**config.mk**
```make
export PLATFORM = ihp-sg13g2
export DESIGN_NAME = mem_access_unit_flat
export DESIGN_NICKNAME = d
export VERILOG_FILES = /design/src/rtl/mem_access_unit_if.sv /design/src/rtl/mem_access_unit.sv /design/src/flat_wrapper.sv
export SDC_FILE = /design/constraint.sdc
export NUM_CORES = 1
export LEC_CHECK = 0
export ABC_AREA = 1
export BUFFER_PORTS_ARGS = -buffer_cell sg13g2_buf_4
export CAP_MARGIN = 20
export CELL_PAD_IN_SITES_DETAIL_PLACEMENT = 0
export CELL_PAD_IN_SITES_GLOBAL_PLACEMENT = 2
export CORE_ASPECT_RATIO = 0.7
export CORE_MARGIN = 20
export CORE_UTILIZATION = 30
export CTS_BUF_LIST = sg13g2_buf_4
export CTS_CLUSTER_SIZE = 6
export DETAILED_ROUTE_END_ITERATION = 16
export GPL_TIMING_DRIVEN = 0
export PLACE_DENSITY_LB_ADDON = 0.1
export SKIP_CTS_REPAIR_TIMING = 1
export SLEW_MARGIN = 20
export SYNTH_ARGS = -nofsm -noshare
export SYNTH_HDL_FRONTEND = slang
export SYNTH_SLANG_ARGS = --single-unit
export TNS_END_PERCENT = 100
```
**constraint.sdc**
```tcl
create_clock -name clock -period 2.12 [get_ports clock]
set_input_delay 0.212 -clock clock [delete_from_list [all_inputs] [get_ports clock]]
set_output_delay 0.212 -clock clock [all_outputs]
set_load 0.01 [all_outputs]
```
**src/rtl/mem_access_unit_if.sv**
```systemverilog
// Request/acknowledge bus between the memory-stage access controller and the data memory.
interface mem_access_unit_if;
  logic        dmemReq;
  logic        dmemWe;
  logic [63:0] dmemAddr;
  logic [63:0] dmemWData;
  logic [63:0] dmemRData;
  logic        dmemAck;

  modport master (output dmemReq, dmemWe, dmemAddr, dmemWData, input dmemRData, dmemAck);
  modport slave  (input dmemReq, dmemWe, dmemAddr, dmemWData, output dmemRData, dmemAck);
endinterface

```
**src/rtl/mem_access_unit.sv**
```systemverilog
// Memory-stage access controller: runs req/ack data-memory transactions for loads and stores,
// stalls the front of the pipeline while one is outstanding and feeds the MEM/WB registers.
module mem_access_unit #(
  parameter int unsigned TIMEOUT = 16
) (
  input  logic                     clock,
  input  logic                     reset,
  input  logic                     memReadIn,
  input  logic                     memWriteIn,
  input  logic                     memToRegIn,
  input  logic                     regWriteIn,
  input  logic [63:0]              addrIn,
  input  logic [63:0]              writeDataIn,
  input  logic [4:0]               writeRegIn,
  mem_access_unit_if.master        dmem,
  output logic                     stall,
  output logic [63:0]              readDataOut,
  output logic [63:0]              aluResultOut,
  output logic [4:0]               writeRegOut,
  output logic                     regWriteOut,
  output logic                     memToRegOut,
  output logic                     alignFault,
  output logic                     timeoutFault
);

  typedef enum logic {IDLE, WAIT} stateT;

  localparam logic [7:0] LAST_COUNT = 8'(TIMEOUT - 1);

  stateT      state, nextState;
  logic [7:0] counter;
  logic [4:0] latchedWriteReg;
  logic       latchedMemToReg, latchedRegWrite;
  logic       access, aligned, timeUp;
  logic       passThru, alignErr, startReq, complete, abort;

  assign access  = memReadIn | memWriteIn;
  assign aligned = (addrIn[2:0] == 3'b000);
  assign timeUp  = (counter == LAST_COUNT);

  // NOTE: sequential state uses non-blocking assignments so every register samples pre-edge values.
  always_ff @(negedge clock) begin
    if (reset) state <= IDLE;
    else       state <= nextState;
  end

  always_comb begin
    nextState = state;
    unique case (state)
      IDLE:    if (access && aligned) nextState = WAIT;
      WAIT:    if (dmem.dmemAck || timeUp) nextState = IDLE;
      default: nextState = IDLE;
    endcase
  end

  // NOTE: every signal gets a default first so no path through the case infers a latch.
  always_comb begin
    stall    = 1'b0;
    passThru = 1'b0;
    alignErr = 1'b0;
    startReq = 1'b0;
    complete = 1'b0;
    abort    = 1'b0;
    unique case (state)
      IDLE: begin
        if (!access)       passThru = 1'b1;
        else if (!aligned) alignErr = 1'b1;
        else begin
          startReq = 1'b1;
          stall    = 1'b1;
        end
      end
      WAIT: begin
        // An ack arriving on the last allowed cycle still completes the access.
        if (dmem.dmemAck) complete = 1'b1;
        else if (timeUp)  abort    = 1'b1;
        else              stall    = 1'b1;
      end
      default: ;
    endcase
  end

  always_ff @(negedge clock) begin
    if (reset) begin
      dmem.dmemReq    <= 1'b0;
      dmem.dmemWe     <= 1'b0;
      dmem.dmemAddr   <= '0;
      dmem.dmemWData  <= '0;
      counter         <= '0;
      latchedWriteReg <= '0;
      latchedMemToReg <= 1'b0;
      latchedRegWrite <= 1'b0;
      readDataOut     <= '0;
      aluResultOut    <= '0;
      writeRegOut     <= '0;
      regWriteOut     <= 1'b0;
      memToRegOut     <= 1'b0;
      alignFault      <= 1'b0;
      timeoutFault    <= 1'b0;
    end else begin
      alignFault   <= alignErr;
      timeoutFault <= abort;
      // MEM/WB sees a bubble unless an instruction actually leaves the stage this edge.
      regWriteOut  <= 1'b0;
      memToRegOut  <= 1'b0;

      if (passThru) begin
        aluResultOut <= addrIn;
        writeRegOut  <= writeRegIn;
        regWriteOut  <= regWriteIn;
        memToRegOut  <= memToRegIn;
        readDataOut  <= '0;
      end

      if (startReq) begin
        dmem.dmemReq    <= 1'b1;
        dmem.dmemWe     <= memWriteIn;
        dmem.dmemAddr   <= addrIn;
        dmem.dmemWData  <= writeDataIn;
        latchedWriteReg <= writeRegIn;
        latchedMemToReg <= memToRegIn;
        latchedRegWrite <= regWriteIn;
        counter         <= '0;
      end

      if (complete) begin
        readDataOut  <= dmem.dmemWe ? 64'd0 : dmem.dmemRData;
        aluResultOut <= dmem.dmemAddr;
        writeRegOut  <= latchedWriteReg;
        memToRegOut  <= latchedMemToReg;
        regWriteOut  <= latchedRegWrite & ~dmem.dmemWe;
        dmem.dmemReq <= 1'b0;
      end

      if (abort) dmem.dmemReq <= 1'b0;

      if (state == WAIT && !complete && !abort) counter <= counter + 8'd1;
    end
  end

endmodule
```
**src/flat_wrapper.sv**
```systemverilog
// flat-port wrapper written by rule: the top's interface ports become plain ports
module mem_access_unit_flat 
#(
  parameter int unsigned TIMEOUT = 16
)
  (clock, reset, memReadIn, memWriteIn, memToRegIn, regWriteIn, addrIn, writeDataIn, writeRegIn, stall, readDataOut, aluResultOut, writeRegOut, regWriteOut, memToRegOut, alignFault, timeoutFault, dmem_dmemReq, dmem_dmemWe, dmem_dmemAddr, dmem_dmemWData, dmem_dmemRData, dmem_dmemAck);
  mem_access_unit_if dmem_i ();
  input  logic clock;
  input  logic reset;
  input  logic memReadIn;
  input  logic memWriteIn;
  input  logic memToRegIn;
  input  logic regWriteIn;
  input  logic [63:0] addrIn;
  input  logic [63:0] writeDataIn;
  input  logic [4:0] writeRegIn;
  output logic stall;
  output logic [63:0] readDataOut;
  output logic [63:0] aluResultOut;
  output logic [4:0] writeRegOut;
  output logic regWriteOut;
  output logic memToRegOut;
  output logic alignFault;
  output logic timeoutFault;
  output wire logic [$bits(dmem_i.dmemReq)-1:0] dmem_dmemReq;
  output wire logic [$bits(dmem_i.dmemWe)-1:0] dmem_dmemWe;
  output wire logic [$bits(dmem_i.dmemAddr)-1:0] dmem_dmemAddr;
  output wire logic [$bits(dmem_i.dmemWData)-1:0] dmem_dmemWData;
  input wire logic [$bits(dmem_i.dmemRData)-1:0] dmem_dmemRData;
  input wire logic [$bits(dmem_i.dmemAck)-1:0] dmem_dmemAck;
  assign dmem_dmemReq = dmem_i.dmemReq;
  assign dmem_dmemWe = dmem_i.dmemWe;
  assign dmem_dmemAddr = dmem_i.dmemAddr;
  assign dmem_dmemWData = dmem_i.dmemWData;
  assign dmem_i.dmemRData = dmem_dmemRData;
  assign dmem_i.dmemAck = dmem_dmemAck;
  mem_access_unit #(.TIMEOUT(TIMEOUT)) u_core (.clock(clock), .reset(reset), .memReadIn(memReadIn), .memWriteIn(memWriteIn), .memToRegIn(memToRegIn), .regWriteIn(regWriteIn), .addrIn(addrIn), .writeDataIn(writeDataIn), .writeRegIn(writeRegIn), .dmem(dmem_i), .stall(stall), .readDataOut(readDataOut), .aluResultOut(aluResultOut), .writeRegOut(writeRegOut), .regWriteOut(regWriteOut), .memToRegOut(memToRegOut), .alignFault(alignFault), .timeoutFault(timeoutFault));
endmodule
```
==> results.md, run 1 <==
- Number of global-route vias before repair: 13,300
- # rows: 60
- Static leakage: 2640 nW
- Top-count cell post-synth: dfrbpq_1
- Endpoints failing setup: 1
- CP Capture Type: output port
- Failing checks: setup timing
- Antenna Nets Post-Route: 0
- Yosys top cell by area: dfrbpq_1
- Reg power frac: 60.8%
- Least-Margin Pin Slew: 280 ps
- Ys Warns: 1
- Syn_area_per_cell: 17.8 um2
- Net Sw Frac: 22.6%
- GP Congestion: 0.541
- Grt total ovfl: 0
- Die Span Y: 271 um
- Mapped Area: 0.0228 mm2
- Largest net degree at the start of global routing: 9
- Synth Instances: 1,278
- Die Span X: 369 um
- Initial antenna violation count: 0
- WHS: 288 ps
- Global-route wire length before repair: 108,000 um
- Clk root buf: buf_4
- Synth Register Bits: 283
- I/O Buffers: 470
- Drc violations: 0
- Crit-path max cell delay: 200 ps
- Fin nets: 2,696
- Vias: 12,500
- Critical path type: flop to output port
- Worst-path clk slew: 30 ps
- Max-slew headroom: 88.8%
- Hold/Removal Path Class: flop to flop
- Reg-to-reg slack, setup: 780 ps
- Total wire length: 75,700 um
- Net Sw Power: 0.00282 W
- Maximum vdd drop: 5.27 mV
- Primary FF master, synth: dfrbpq_1
- N_diodes: 0
- Share of cells above drive strength 1: 27.9%
- Setup slack at placement: -865 ps
- Setup crit start kind: flop
- RSZ-0062 raised after global routing: true
- CTS tree: done
- Starting DRT DRC Count: 461
- Final worst slack: -232 ps
- Pwr dens: 354 mW/mm2
- Via-to-Cell Ratio: 4.96
- Post-synth top cells: dfrbpq_1, a21oi_1, o21ai_1, inv_1, nor2_1
- Synth area leaders: dfrbpq_1, a21oi_1, o21ai_1, nor2_1, inv_1
- Outcome: complete, but fails checks
- Placeable Area: 0.0746 mm2
- Sequential cell area fraction in the yosys report: 60.8%
- Crit path required time: 1910 ps
- Slew Viols, Final: 0
- CP Max Fanout: 4
- Finished Core Util: 47.4%
- Depth of the CTS H-tree: 3
- WP buf/inv: 2
- Clock Skews: 15.8 ps
- Max Cap Viol: 0
- GRT Resource Usage Total: 9.62%
- Post-synth top area share: 60.8%
- Gate power share: 9.3%
- Average wire per standard cell: 30.0 um
- Sink Count: 283
- Clk pwr share: 29.9%
- Most used cell, CP: nand2_2
- Final Hold Fails: 0
- Final HPWL DP: 60,300 um
- CP Cell Sequence: inv_1 -> nand2_2 -> nor2_2 -> nand2_2 -> nand2_2 -> nand2_2 -> buf_8
- # IOs: 472
- DRT Pass-1 Iters: 5
- Clock tree buffer depth: 3
- Worst EP arrival: 2140 ps
- Yosys cell types: 26
- Die Area: 0.100 mm2
- Max-fanout violation count: 0
- CP delay by family, top: simple AND/OR/NAND/NOR gates
- Highest-delay cell along the critical path: dfrbpq_2
- Cell Int Power: 0.00968 W
- Clock Latency Late Sink: 400 ps
- Starting Density: 30.6%
- Area growth, synth to finish: 55.0%
- Total CTS buffers: 61
- Tap Cells: 0
-- worst paths after layout --
kind,startpoint,to,depth (start not counted)
worst max-delay path,u_core.counter[7],stall,7
worst min-delay path,u_core.dmem.dmemWData[41],u_core.dmem.dmemWData[41],2
worst max register to register,u_core.state,u_core.aluResultOut[48],10
worst min register to register,u_core.dmem.dmemWData[41],u_core.dmem.dmemWData[41],2
-- worst register-to-register path: cells and delay by family (launching register included) --
kind	cells	stage delay [ps]
AOI/OAI and AO/OA	2	170
buffers and inverters	6	610
DFF	1	190
and+or+nand+nor	2	250
-- sequential cells by signal (all words and copies together) (netlist names), 5 cells and up --
| name | flops |
|---|---|
| u_core.writeRegOut | 5 |
| u_core.aluResultOut | 64 |
| u_core.dmem.dmemAddr | 64 |
| u_core.readDataOut | 64 |
| u_core.counter | 8 |
| u_core.dmem.dmemWData | 64 |
| u_core.latchedWriteReg | 5 |
-- cell families after synthesis --
kind of cell | Yosys count | synth area share [%]
and+or+nand+nor | 185 | 6.40
DFF | 283 | 60.8
AOI/OAI and AO/OA | 551 | 22.6
other | 1 | 0.0319
buffers and inverters | 258 | 10.1
-- stage by stage --
stage / cell area (um2) / setup TNS (ps) / cells / power [W]
2_1_floorplan: 24800 / 0 / 1560 / 0.00865
3_3_place_gp: 31700 / -21850 / 2030 / 0.00933
3_5_place_dp: 32400 / -168620 / 2133 / 0.00939
4_1_cts: 35000 / -63810 / 2508 / 0.0125
5_1_grt: 35300 / -350 / 2522 / 0.0131
6_report: 35300 / -232 / 2522 / 0.0125
-- layout by cell type, fill, tap and decap left out, drive strengths merged --
master,n
a22oi,64
nand2b,4
nand3,6
dfrbpq,283
buf,758
or2,1
nor2,145
inv,462
tiehi,283
nor2b,1
nor3,8
a21oi,283
nor4,1
nand2,19
o21ai,204
-- layout make-up --
type	count	area (um2)
Buffer	106	1440
Clock buffer	65	943
Clock inverter	311	1690
Fill cell	4645	39300
Inverter	151	867
Multi-Input combinational cell	736	6620
Sequential cell	283	13900
Tie cell	283	2050
Timing Repair Buffer	587	7820
-- routing by layer --
metal   vias up  wire length, um  track usage (%)
Metal2     5659            43500             24.5
Metal5        -               20                0
Metal1     6717                -                -
Metal3      125            31500             14.9
Metal4        4              728                0
-- power groups by stage --
stage | clock (W) | sequential, W | combinational (W)
CTS | 0.00374 | 0.00760 | 0.00116
floorplan | 0.000571 | 0.00768 | 0.000398
global route | 0.00425 | 0.00761 | 0.00128
detailed placement | 0.000571 | 0.00766 | 0.00115
finish | 0.00374 | 0.00760 | 0.00116
global placement | 0.000571 | 0.00765 | 0.00111
Power figures use the tool's default switching activity.
==> run 2, diff against run 1 <==
--- a/config.mk
+++ b/config.mk
@@ -12,7 +12,7 @@
 export CELL_PAD_IN_SITES_GLOBAL_PLACEMENT = 2
 export CORE_ASPECT_RATIO = 0.7
 export CORE_MARGIN = 20
-export CORE_UTILIZATION = 30
+export CORE_UTILIZATION = 36
 export CTS_BUF_LIST = sg13g2_buf_4
 export CTS_CLUSTER_SIZE = 6
 export DETAILED_ROUTE_END_ITERATION = 16
==> run 2 against run 1 <==
The run still ends with setup timing unresolved. Die area shrank 15%. Cell count down 0.52%. Clock power hardly changed. Register-to-register slack barely moved. Clock skew up 6.1 ps. Worst setup slack worse by 27 ps. Power shrank 0.22%. First-iteration DRC count is 17% higher. Critical path depth decreased by 1. Global-route usage is 1.0 points higher. Highest routed layer is now Metal4.
==> results.md, run 2 (synthesized netlist as in run 1, its figures left out) <==
- Final HPWL DP: 57,200 um (-5.1%)
- Hold_sp: u_core.dmem.dmemWData[39]
- N_diodes: 0 (unchanged)
- Reg-to-reg endpoint: u_core.aluResultOut[38]
- Clock tree buffer depth: 3 (unchanged)
- Setup crit start kind: flop
- # IOs: 472 (unchanged)
- Tap Cells: 0 (unchanged)
- Least-Margin Pin Slew: 283 ps (+3.51 ps)
- Global-route wire length before repair: 102,000 um (-5.1%)
- Maximum vdd drop: 7.97 mV (+51%)
- Cells after DPL: 2,133 (unchanged)
- Number of global-route vias before repair: 13,100 (-1.0%)
- Clock Skews: 21.9 ps (+6.09 ps)
- Most used cell, CP: nand2_2
- CP Max Fanout: 5 (+1)
- Commonest cells after routing, fill and taps aside: buf_4, inv_1, tiehi
- Crit path required time: 1910 ps (about the same)
- CP Cell Sequence: nand2_2 -> nor2_2 -> nand2_2 -> nand2_2 -> nand2_2 -> buf_8
- I/O Buffers: 470 (unchanged)
- Highest-delay cell along the critical path: dfrbpq_2
- Area growth, synth to finish: 54.6%
- Max Cap Viol: 0 (unchanged)
- Reg2Reg Depth: 9 (-1)
- Antenna Nets Post-Route: 0 (unchanged)
- Reg-to-reg slack, setup: 780 ps (about the same)
- Average wire per standard cell: 28.6 um (-4.7%)
- WP buf/inv: 1 (-1)
- Initial antenna violation count: 0 (unchanged)
- Setup slack at placement: -859 ps (+5.80 ps)
- Total CTS buffers: 60 (-1.6%)
- Share of cells above drive strength 1: 27.7% (-0.21 points)
- Drc violations: 0 (unchanged)
- Final Hold Fails: 0 (unchanged)
- CP Capture Type: output port
- Failing checks: setup timing
- DRT Pass-1 Iters: 4 (-1)
- GRT Resource Usage Total: 10.6% (+1.0 points)
- WHS: 286 ps (-1.82 ps)
- Placeable Area: 0.0613 mm2 (-18%)
- Most common cell after layout, fill and taps aside: buf_4
- Hold Path Depth: 2 (unchanged)
- RSZ-0062 raised after global routing: true
- Slew Viols, Final: 0 (unchanged)
- Grt total ovfl: 0 (unchanged)
- Hold/Removal Path Class: flop to flop
- Outcome: complete, but fails checks
- Fin nets: 2,689 (-0.26%)
- Pwr dens: 354 mW/mm2 (about the same)
- GP Congestion: 0.573 (+6.0%)
- Sink Count: 283 (unchanged)
- Clock Latency Late Sink: 400 ps (about the same)
- Endpoints failing setup: 1 (unchanged)
- Largest net degree at the start of global routing: 9 (unchanged)
- Depth of the CTS H-tree: 3 (unchanged)
- Clk root buf: buf_4
- CTS tree: done
- Critical path type: flop to output port
- Die Span Y: 250 um (-7.4%)
- Die Span X: 341 um (-7.8%)
- RR Startpoint: u_core.state
- Hold Path End: u_core.dmem.dmemWData[39]
- Worst-path clk slew: 30 ps (about the same)
- Starting DRT DRC Count: 538 (+17%)
- Worst EP arrival: 2170 ps (+30 ps)
- Vias: 12,300 (-1.6%)
- Die Area: 0.0853 mm2 (-15%)
- Total wire length: 71,800 um (-5.1%)
- Max-slew headroom: 88.7% (-0.14 points)
- Max-fanout violation count: 0 (unchanged)
- # rows: 54 (-10%)
- Fin cells: 2,509 (-0.52%)
- Static leakage: 1840 nW (-31%)
- Final worst slack: -259 ps (-27.1 ps)
- Crit-path max cell delay: 210 ps (about the same)
- Starting Density: 37.2% (+6.6 points)
- CP delay by family, top: simple AND/OR/NAND/NOR gates
- Via-to-Cell Ratio: 4.90 (-1.1%)
## run 2: worst max-delay path by stage
stage                          endpoint  slack, ps  depth (start not counted)               from
2_1_floorplan   u_core.aluResultOut[10]        140                          8       dmem_dmemAck
3_3_place_gp    u_core.aluResultOut[39]       -150                          6              reset
3_5_place_dp   u_core.dmem.dmemAddr[54]       -860                         11          memReadIn
4_1_cts        u_core.dmem.dmemAddr[60]       -450                         11          memReadIn
5_1_grt                           stall       -390                          6  u_core.counter[1]
6_report                          stall       -260                          6  u_core.counter[0]
## run 2: power by group
part | switching, W | internal (W) | total [W]
logic | 0.000573 | 0.000579 | 0.00115
clock network | 0.00215 | 0.00157 | 0.00372
registers | 0.0000829 | 0.00752 | 0.00760
total | 0.00281 | 0.00967 | 0.0125
## run 2: layout make-up
type	instances	area, um2
Fill cell	3536	26100
Sequential cell	283	13900
Timing Repair Buffer	581	7780
Multi-Input combinational cell	736	6620
Tie cell	283	2050
Clock inverter	304	1660
Buffer	106	1440
Clock buffer	65	943
Inverter	151	867
## run 2: per-stage QoR
stage | total power [W] | setup TNS (ps) | util [%] | area, um2
after floorplan | 0.00865 | 0 | - | 24800
after global placement | 0.00931 | -18670 | 51.6 | 31700
after detailed placement | 0.00937 | -161670 | 52.8 | 32400
after CTS | 0.0124 | -57450 | 57.1 | 35000
after global routing | 0.0131 | -394 | 57.5 | 35200
final | 0.0125 | -259 | 57.5 | 35200
## run 2: layer usage
| layer | up-vias | global-route usage (%) | wire (um) |
|---|---|---|---|
| Metal5 | - | 0 | 0 |
| Metal4 | 0 | 0.131 | 963 |
| Metal3 | 128 | 17.3 | 31500 |
| Metal2 | 5474 | 26.0 | 39400 |
| Metal1 | 6703 | - | - |
## run 2: worst reg2reg max path, delay by kind of cell (launching register included)
kind | cells | stage delay [ps]
buffers and inverters | 6 | 660
AND/OR/NAND/NOR | 2 | 250
flip-flops | 1 | 200
AO/OA/AOI/OAI | 1 | 110
